<file path="src/rtl/cordic_unit_scheduler.sv">
`default_nettype none
// ============================================================================
// Module   : cordic_unit_scheduler
// Purpose  : Round-robin scheduler that shares one iterative CORDIC
//            MAC/activation unit among NUM_REQ neuron-lane requesters.
//            It grants one request, issues it to the unit, waits for
//            cu_done or a watchdog timeout, then returns the result.
// Options  : AF_PRIORITY_EN - when defined, activation requests (req_op=1)
//            pre-empt MAC requests in arbitration. The round-robin pointer
//            is shared by both classes.
// Revision : 1.0 - initial release
// ============================================================================
module cordic_unit_scheduler #(
  parameter int NUM_REQ = 4,
  parameter int DATA_W  = 16,
  parameter int TIMEOUT = 64,
  localparam int ID_W   = $clog2(NUM_REQ)
) (
  input  logic                      clk,
  input  logic                      rst,
  input  logic [NUM_REQ-1:0]        req,
  input  logic [NUM_REQ-1:0]        req_op,
  input  logic [NUM_REQ*DATA_W-1:0] req_x,
  input  logic [NUM_REQ*DATA_W-1:0] req_y,
  output logic [NUM_REQ-1:0]        gnt,
  output logic                      cu_start,
  output logic                      cu_op,
  output logic [DATA_W-1:0]         cu_x,
  output logic [DATA_W-1:0]         cu_y,
  input  logic                      cu_done,
  input  logic [DATA_W-1:0]         cu_result,
  output logic                      resp_valid,
  output logic [ID_W-1:0]           resp_id,
  output logic [DATA_W-1:0]         resp_data,
  output logic                      busy,
  output logic                      timeout_err,
  input  logic                      clr_err
);

  localparam int WD_W = $clog2(TIMEOUT);
  localparam logic [WD_W-1:0] WD_LAST = WD_W'(TIMEOUT - 1);

  typedef enum logic [0:0] {
    S_IDLE = 1'b0,
    S_WAIT = 1'b1
  } state_t;

  state_t              state;
  state_t              state_n;
  logic [ID_W-1:0]     ptr;       // last granted lane; also the lane in service
  logic [ID_W-1:0]     win;
  logic [ID_W-1:0]     cand;
  logic                found;
  logic [NUM_REQ-1:0]  elig;
  logic [WD_W-1:0]     wdog;
  logic                issue;
  logic                finish;
  logic                expire;

`ifdef AF_PRIORITY_EN
  // Activation requesters form the arbitration set whenever any is present.
  logic [NUM_REQ-1:0] act_req;
  assign act_req = req & req_op;
  assign elig    = (|act_req) ? act_req : (req & ~req_op);
`else
  // Pure round-robin over every requester; the op only travels to the unit.
  assign elig = req;
`endif

  // Round-robin search upward from the lane after the last grant, with wrap.
  always_comb begin
    win   = ptr;
    cand  = ptr;
    found = 1'b0;
    for (int i = 1; i <= NUM_REQ; i++) begin
      cand = ID_W'((int'(ptr) + i) % NUM_REQ);
      if (!found && elig[cand]) begin
        win   = cand;
        found = 1'b1;
      end
    end
  end

  // State register.
  always_ff @(posedge clk or posedge rst) begin
    if (rst) begin
      state <= S_IDLE;
    end else begin
      state <= state_n;
    end
  end

  // Next-state and event decode; a done on the watchdog edge wins over expiry.
  always_comb begin
    state_n = state;
    issue   = 1'b0;
    finish  = 1'b0;
    expire  = 1'b0;
    case (state)
      S_IDLE: begin
        if (found) begin
          issue   = 1'b1;
          state_n = S_WAIT;
        end
      end
      S_WAIT: begin
        if (cu_done) begin
          finish  = 1'b1;
          state_n = S_IDLE;
        end else if (wdog == WD_LAST) begin
          finish  = 1'b1;
          expire  = 1'b1;
          state_n = S_IDLE;
        end
      end
      default: state_n = S_IDLE;
    endcase
  end

  // Registered outputs, pointer and watchdog; operands stay held through WAIT.
  always_ff @(posedge clk or posedge rst) begin
    if (rst) begin
      ptr         <= ID_W'(NUM_REQ - 1);
      wdog        <= '0;
      gnt         <= '0;
      cu_start    <= 1'b0;
      cu_op       <= 1'b0;
      cu_x        <= '0;
      cu_y        <= '0;
      resp_valid  <= 1'b0;
      resp_id     <= '0;
      resp_data   <= '0;
      busy        <= 1'b0;
      timeout_err <= 1'b0;
    end else begin
      gnt        <= '0;
      cu_start   <= 1'b0;
      resp_valid <= 1'b0;

      if (issue) begin
        gnt      <= NUM_REQ'(1) << win;
        cu_start <= 1'b1;
        cu_op    <= req_op[win];
        cu_x     <= req_x[win*DATA_W +: DATA_W];
        cu_y     <= req_y[win*DATA_W +: DATA_W];
        busy     <= 1'b1;
        ptr      <= win;
        wdog     <= '0;
      end else if (state == S_WAIT && !finish) begin
        wdog <= wdog + WD_W'(1);
      end

      if (finish) begin
        resp_valid <= 1'b1;
        resp_id    <= ptr;
        resp_data  <= expire ? '0 : cu_result;
        busy       <= 1'b0;
      end

      if (expire) begin
        timeout_err <= 1'b1;
      end else if (clr_err) begin
        timeout_err <= 1'b0;
      end
    end
  end

endmodule
`default_nettype wire

</file>
<file path="config.mk">
export PLATFORM = asap7
export DESIGN_NAME = cordic_unit_scheduler
export DESIGN_NICKNAME = d
export VERILOG_FILES = /design/src/rtl/cordic_unit_scheduler.sv
export SDC_FILE = /design/constraint.sdc
export NUM_CORES = 1
export LEC_CHECK = 0
export BUFFER_PORTS_ARGS = -buffer_cell BUFx2_ASAP7_75t_R
export CAP_MARGIN = 20
export CELL_PAD_IN_SITES_DETAIL_PLACEMENT = 1
export CELL_PAD_IN_SITES_GLOBAL_PLACEMENT = 2
export CORE_MARGIN = 1
export CORE_UTILIZATION = 29
export CORNER = BC
export DETAILED_ROUTE_END_ITERATION = 10
export GPL_ROUTABILITY_DRIVEN = 0
export PLACE_DENSITY_LB_ADDON = 0.12
export SLEW_MARGIN = 25
export SYNTH_ARGS = -nofsm -noshare
export SYNTH_HDL_FRONTEND = slang
export SYNTH_SLANG_ARGS = --single-unit
</file>
<file path="constraint.sdc">
# times in ps, capacitances in fF
create_clock -name clk -period 280 [get_ports clk]
set_input_delay 28 -clock clk [delete_from_list [all_inputs] [get_ports clk]]
set_output_delay 28 -clock clk [all_outputs]
set_load 5 [all_outputs]
</file>
## Yosys cells after proc, flatten, opt, wreduce, memory -nomap -nowiden

Index checks and enable logic that the tools add are counted.
W data, S select, Z words.

- Bits in registers: 68
- Latch bits: 0
- Bits in writable memories: 0
- ROM bits: 0
- Memories: 0

- Add/subtract/negate cells: 5
- $mul: 0
- Div/mod/pow operators: 0
- $lt $le $gt $ge: 5
- Equality and inequality tests: 1
- Shifts and indexed selects: 3
- Mux-type cells: 38
- Bitwise operators: 1
- Reductions and logical operators: 11

Operators with widths:

| cell | count |
|---|---|
| $shiftx A64 B7 Y16 | 2 |
| $mux W1 | 24 |
| $mux W16 | 1 |
| $lt A2 B3 Y1 const B | 5 |
| $mux W6 | 2 |
| $bmux W1 S2 | 5 |
| $mux W2 | 4 |
| $add A6 B1 Y6 const B | 1 |
| $eq A6 B6 Y1 const B | 1 |
| $reduce_bool A2 Y1 | 3 |
| $add A2 B1 Y2 const B | 2 |
| $add A2 B2 Y2 const B | 2 |
| $logic_and A1 B1 Y1 | 4 |
| $logic_not A1 Y1 | 4 |
| $mux W4 | 1 |
| $shl A1 B2 Y4 const A | 1 |
| $pmux W1 S2 | 1 |
| $not A1 Y1 | 1 |

## Longest topological paths before layout

Gate-level depths: netlist (run 1).

- Depth after elaboration: 17
- Gate-level depth with buffers: 9

## Worst setup path before layout (run 1)

OpenSTA, ideal clock, no wires.

- Path type: register -> register
- From: register ptr[0]
- To: register cu_x[0]
- Data arrival time: 192.6 ps
- Data required time: 264.8 ps
- Path slack: 72.3 ps
- Cell stages (with the launch flop): 9
- Clock period less this slack: 207.7 ps
- Cells stage by stage: DFFASRHQNx1 > INVx1 > AO22x1 > AO221x1 > BUFx3 > BUFx2 > NAND2x1 > AO32x1 > AOI21x1

- Longest elaborated chain between the ends: 15
- Elaborated cells between the ends (all ways): 29
- Those cells by class: 4 x add/sub; 1 x shift; 18 x mux; 6 x reduce/logical

RTL lines:

| what | RTL line | RTL |
|---|---|---|
| start: declaration | 50 | `logic [ID_W-1:0] ptr;` |
| start signal: assignment | 123 | `ptr <= ID_W'(NUM_REQ - 1);` |
| start signal: assignment | 147 | `ptr <= win;` |
| branches (longest 15 deep; another with $add A2 B1 Y2) | -- |  |
| end signal: assignment | 144 | `cu_x <= req_x[win*DATA_W +: DATA_W];` |
| end: declaration | 28 | `output logic [DATA_W-1:0] cu_x,` |

Parallel ways; which one is timed is not known. The select of a mux whose other input is x is not followed.
A chain may end at the register's enable or synchronous reset.

## Worst setup path after layout (run 1)

- From: register ptr[1]
- To: register cu_x[5]

Same word-level chain as after synthesis.

==> summary.md, run 1 <==
| Metric | Value |
|---|---|
| Fin crit share | 93.80% |
| Worst Path Required | 322 ps |
| Dominant cell type by area after synthesis | DFFASRHQNx1 |
| Clk buf depth | 2 |
| Fin cells | 850 |
| LEAKAGE | 40.72 nW |
| Adder-cell share of the synthesized area | 0% |
| DP HPWL | 1315 um |
| Worst path cell trace | AND2x2 -> AO21x1 -> AO221x2 -> BUFx6f -> AND2x2 -> OA21x2 -> AO221x1 |
| Finish-stage setup viols | 0 |
| DR WL/cell | 2.049 um |
| Clock Skews | 2.604 ps |
| Full die area | 262.6 um^2 |
| Most common cell after layout, fill and taps aside | BUFx2 |
| Routed WL | 1742 um |
| Yosys Warn Count | 1 |
| Fin worst setup slack | 17.35 ps |
| Layout Area Growth over Synthesis | 41.39% |
| Syn Area/Cell | 0.1345 um^2 |
| CTS H-tree depth | 3 |
| Die width | 16.20 um |
| Iter 0 DRT Violations | 118 |
| IO buf count | 214 |
| Worst IR Drop VDD | 8449 uV |
| Tightest Pin Transition | 125.2 ps |
| Die height | 16.20 um |
| Final hold slack | 5.225 ps |
| Distinct cells, synth | 27 |
| RSZ-0062 raised after global routing | false |
| Gate Count Post-Synth | 435 |
| Total track usage | 8.145% |
| Pwr dens | 29380 mW/mm^2 |
| Via count | 5176 |
| Worst setup SP type | flop |
| Post-layout net count | 897 |
| Setup bufs post-CTS | 0 |
| Final core utilization | 41.65% |
| Critical path class | reg -> reg |
| Vias in the first global route | 5408 |
| Seq/Total Area, Yosys | 44.06% |
| Max-cap violations | 0 |
| Final slew viol count | 0 |
| Largest net degree at the start of global routing | 48 |
| Largest stage delay on the critical path | 63 ps |
| Share of layout cells above drive strength 1 | 50.13% |
| Outcome | complete, no violations |
| Compound-gate portion of the synthesized area | 26.41% |
| Seq cells post-synth | 68 |
| XOR/XNOR share of the synthesized area | 0% |
| First-pass GRT wire length | 2725 um |
| CTS Buf Count | 9 |
| Setup tns final | 0 ps |
| Core area | 198.6 um^2 |
| Clock Sinks | 68 |
| Simple-gate share of the synthesized area | 19.49% |
| Post-synth top area share | 44.06% |
| Row count | 52 |
| Drc violations | 0 |
| Largest family of logic cells by synthesized area | compound AO/OA/AOI/OAI gates |
| Crit path top cell by count | AND2x2 |
| Slew headroom | 60.86% |
| Setup WS pre-CTS | 48.65 ps |
| Min Tclk post-route | 262.6 ps |
| Starting Density | 29.46% |
| Overflow after GRT | 0 |
| Critical Path Slowest Stage Cell | DFFASRHQNx1 |
| First-pass detailed-route iteration total | 4 |
| Fmax | 3807 MHz |
| CTS tree | built |
| Hold WC Path Type | in -> reg |
| Synthesized area | 58.51 um^2 |
| Vias per inst | 6.089 |
| Clock slew at reported path FFs | 17 ps |
| Synth area leaders | DFFASRHQNx1 (44%), AND2x2 (7.9%), AO32x1 (6.8%) |
| Critical path data arrival time | 305 ps |
| Most frequent cells in the layout | BUFx2 (248), INVx1 (68), DFFASRHQNx1 (68), TIEHIx1 (68), AND2x2 (53) |
| ANT cells | 0 |
| Worst setup EP type | flop |
| Post-Place Cells | 800 |
| Clock Root Buffer | BUFx4 |
| Final hold vios | 0 |
| CP max FO | 47 |
| # IOs | 215 |
| Final ANT Viol Nets | 0 |
| Clock latency on the worst-skew pair | 47 ps |
[flip-flops by register name, indices dropped and copies added (netlist names)]
register / flops
gnt: 4
resp_valid: 1
resp_id: 2
cu_start: 1
ptr: 2
cu_op: 1
cu_x: 16
cu_y: 16
state: 1
busy: 1
wdog: 6
resp_data: 16
timeout_err: 1
[stage by stage]
| stage | area, um^2 | total power (W) |
|---|---|---|
| finish | 82.73 | 0.002430 |
| global route | 82.73 | 0.002532 |
| CTS | 82.73 | 0.002453 |
| detailed placement | 78.56 | 0.002178 |
| global placement | 78.56 | 0.002167 |
| floorplan | 61.44 | 0.001875 |
[report_power, final]
part	internal [W]	switching, W
Clock	0.000120	0.000144
Sequential	0.000597	0.0000788
Combinational	0.000616	0.000874
[timing repair]
action                                 in CTS  in global routing
endpoints found under the hold margin      34                  0
setup endpoints to repair                   0                  0
hold buffers                               34                  0
resized for setup                           0                  0
[Yosys cell counts (all sizes together)]
library cell,n
AO32,34
DFFASRHQN,68
OR2,19
AOI21,21
OA21,21
AOI221,1
TIEHI,1
OA211,1
AO221,17
NAND2,39
AO22,1
OR3,4
AND3,8
INV,71
BUF,31
OAI21,19
AO21,20
OR4,2
AND2,53
OR5,1
NOR2,3
[worst paths after layout]
check	endpoint	start	slack, ps	cells after the start
setup / recovery	cu_x[5]	ptr[1]	17	7
hold / removal	cu_y[8]	req_y[40]	5	4
setup reg to reg	cu_x[5]	ptr[1]	17	7
hold reg to reg	wdog[4]	wdog[4]	39	1
max in group asynchronous	cu_x[8]	rst	200	3
min in group asynchronous	cu_y[5]	rst	8	2
[final cells by class]
| cell class | count | area, um^2 |
|---|---|---|
| sequential | 68 | 25.78 |
| inverter | 71 | 3.164 |
| clock buffer | 11 | 1.268 |
| fill | 1388 | 115.9 |
| tap | 104 | 3.033 |
| multi-input combinational | 264 | 26.87 |
| tie | 68 | 2.974 |
| clock inverter | 5 | 0.4228 |
| timing repair buffer | 259 | 19.22 |
[metal layers]
| layer | GRT usage (%) | wire length, um |
|---|---|---|
| M7 | 0 | 0 |
| M5 | 3.801 | 113 |
| M6 | 0 | 0 |
| M2 | 17.23 | 645 |
| M4 | 4.288 | 228 |
| M3 | 14.98 | 755 |
[cells by family (layout without fill, tap and decap cells)]
logic type | Yosys count | after routing
AO/OA/AOI/OAI | 135 | 135
AND/OR/NAND/NOR | 129 | 129
buffers and inverters | 102 | 346
flip-flops | 68 | 68
other | 1 | 68
[worst max-delay path: cells and delay by family (launching register included)]
family	cells	cell delay, ps
compound gates	4	83
buf+inv	1	18
simple gates	2	59
flops	1	63
No activity file was read; power rests on OpenSTA's default activity.
==> run 2, diff against run 1 <==
--- a/config.mk
+++ b/config.mk
@@ -15,6 +15,7 @@
 export DETAILED_ROUTE_END_ITERATION = 10
 export GPL_ROUTABILITY_DRIVEN = 0
 export PLACE_DENSITY_LB_ADDON = 0.12
+export REMOVE_ABC_BUFFERS = 1
 export SLEW_MARGIN = 25
 export SYNTH_ARGS = -nofsm -noshare
 export SYNTH_HDL_FRONTEND = slang
==> run 2 against run 1 <==
Effect of this change:
- cell count grew 0.24%
- flip-flop and latch count is the same
- global-route usage shrank 0.19 points
- worst setup slack gained 12 ps
- clock-buffer cell count is the same
==> summary.md, run 2 (synthesis gave the netlist of run 1 again) <==
| Metric | Value |
|---|---|
| CP max FO | 50 |
| CTS H-tree depth | 3 |
| # IOs | 215 |
| Drc violations | 0 |
| Clock latency on the worst-skew pair | 46 ps |
| Die width | 16.20 um |
| Clock Root Buffer | BUFx4 |
| Die height | 16.20 um |
| LEAKAGE | 40.81 nW |
| Post-Place Cells | 801 |
| Vias per inst | 6.094 |
| Min Tclk post-route | 250.5 ps |
| Final hold vios | 0 |
| Final ANT Viol Nets | 0 |
| Clock Skews | 2.669 ps |
| First-pass detailed-route iteration total | 4 |
| Via count | 5192 |
| CTS Buf Count | 9 |
| Iter 0 DRT Violations | 81 |
| Vias in the first global route | 5339 |
| Hold WC Path Type | in -> reg |
| Full die area | 262.6 um^2 |
| First-pass GRT wire length | 2651 um |
| Pwr dens | 29290 mW/mm^2 |
| Routed wl M3 | 740 um |
| DRT M2 WL | 602 um |
| ANT cells | 0 |
| Post-layout net count | 899 |
| Layout Area Growth over Synthesis | 41.59% |
| Most frequent cells in the layout | BUFx2 (250), INVx1 (68), DFFASRHQNx1 (68), TIEHIx1 (68), AND2x2 (53) |
| CTS tree | built |
| Sw Pwr | 0.001095 W |
| Clock slew at reported path FFs | 18 ps |
| Critical path data arrival time | 294 ps |
| Setup bufs post-CTS | 0 |
| Flip-flop and latch area | 25.78 um^2 |
| RSZ-0062 raised after global routing | false |
| Final slew viol count | 0 |
| M4 wire len | 228 um |
| Biggest registers after layout | cu_x x16, cu_y x16, resp_data x16 |
| Core area | 198.6 um^2 |
| Cell-internal power | 0.001332 W |
| Most common cell after layout, fill and taps aside | BUFx2 |
| Clk buf depth | 2 |
| Final-layout fill cell count | 1394 |
| Final core utilization | 41.71% |
| Clock Sinks | 68 |
| Outcome | complete, no violations |
| Fmax | 3993 MHz |
| Row count | 52 |
| Area of the multi-input gates | 26.87 um^2 |
| Largest net degree at the start of global routing | 51 |
| Max-cap violations | 0 |
| Final Power | 0.002426 W |
| Worst setup SP type | flop |
| IO buf count | 214 |
| Starting Density | 29.46% |
| Worst Path Required | 324 ps |
| Overflow after GRT | 0 |
| Worst IR Drop VDD | 9353 uV |
| Gate power share | 61.4% |
| Worst setup EP type | flop |
| Tightest Pin Transition | 106.6 ps |
| Fin crit share | 89.45% |
| Final hold slack | 5.119 ps |
| Clock share of power | 10.7% |
| DP HPWL | 1319 um |
| Slew headroom | 66.70% |
| Fin cells | 852 |
| Critical path class | reg -> reg |
| Flop pwr share | 27.9% |
| Share of layout cells above drive strength 1 | 50.27% |
| DR WL/cell | 2.008 um |
| Total track usage | 7.954% |
| Routed WL | 1711 um |
| Sw frac | 45.11% |
| Finish-stage setup viols | 0 |
==> run 2: layout make-up <==
type	instances	share of cell area, %
inverters	71	3.819
clock inverters	5	0.5104
well taps	104	3.661
multi-input cells	264	32.44
flip-flops and latches	68	31.12
repair buffers	261	23.39
tie cells	68	3.590
clock buffers	11	1.478
==> run 2: what timing repair did <==
action                    in CTS  in global routing
gates resized for setup        0                  0
hold endpoints to repair      37                  0
hold buffers                  35                  0
==> run 2: metal layers <==
metal | vias up | GRT usage (%) | part of all wire (%)
M1 | 2013 | - | -
M2 | 2723 | 15.93 | 35
M3 | 318 | 14.37 | 43
M4 | 138 | 4.901 | 13
M5 | 0 | 4.344 | 8.2
M6 | 0 | 0 | 0
M7 | - | 0 | 0
==> run 2: power by group through the flow <==
stage               logic [W]  registers (W)  clock network (W)
global placement      0.00149       0.000685                  0
global route          0.00157       0.000684           0.000278
detailed placement    0.00150       0.000687                  0
floorplan             0.00121       0.000678                  0
CTS                   0.00151       0.000677           0.000267
finish                0.00149       0.000676           0.000260
==> run 2: path summary, 6_finish.rpt <==
kind	from	end	slack [ps]	cells past startpoint
min	req_y[42]	cu_y[10]	5	4
min reg2reg	wdog[4]	wdog[4]	40	1
min in group asynchronous	rst	resp_data[12]	11	3
max in group asynchronous	rst	resp_data[0]	195	4
max reg2reg	ptr[1]	cu_x[7]	30	7
max	ptr[1]	cu_x[7]	30	7
==> run 2: metrics by stage <==
stage	setup slack [ps]	area [um^2]	setup TNS, ps
finish	29.54	82.84	0
global route	25.50	82.84	0
CTS	43.26	82.84	0
detailed placement	45.83	78.64	0
global placement	50.07	78.64	0
floorplan	-160.7	58.76	-5166
==> run 2: worst max-delay path: stages (launching register included) <==
cell and delay, ps:
DFFASRHQNx1 63, AND2x2 25, AO21x1 19, AO221x2 27
BUFx6f 19, AND2x2 31, OA21x2 16, AO221x1 21
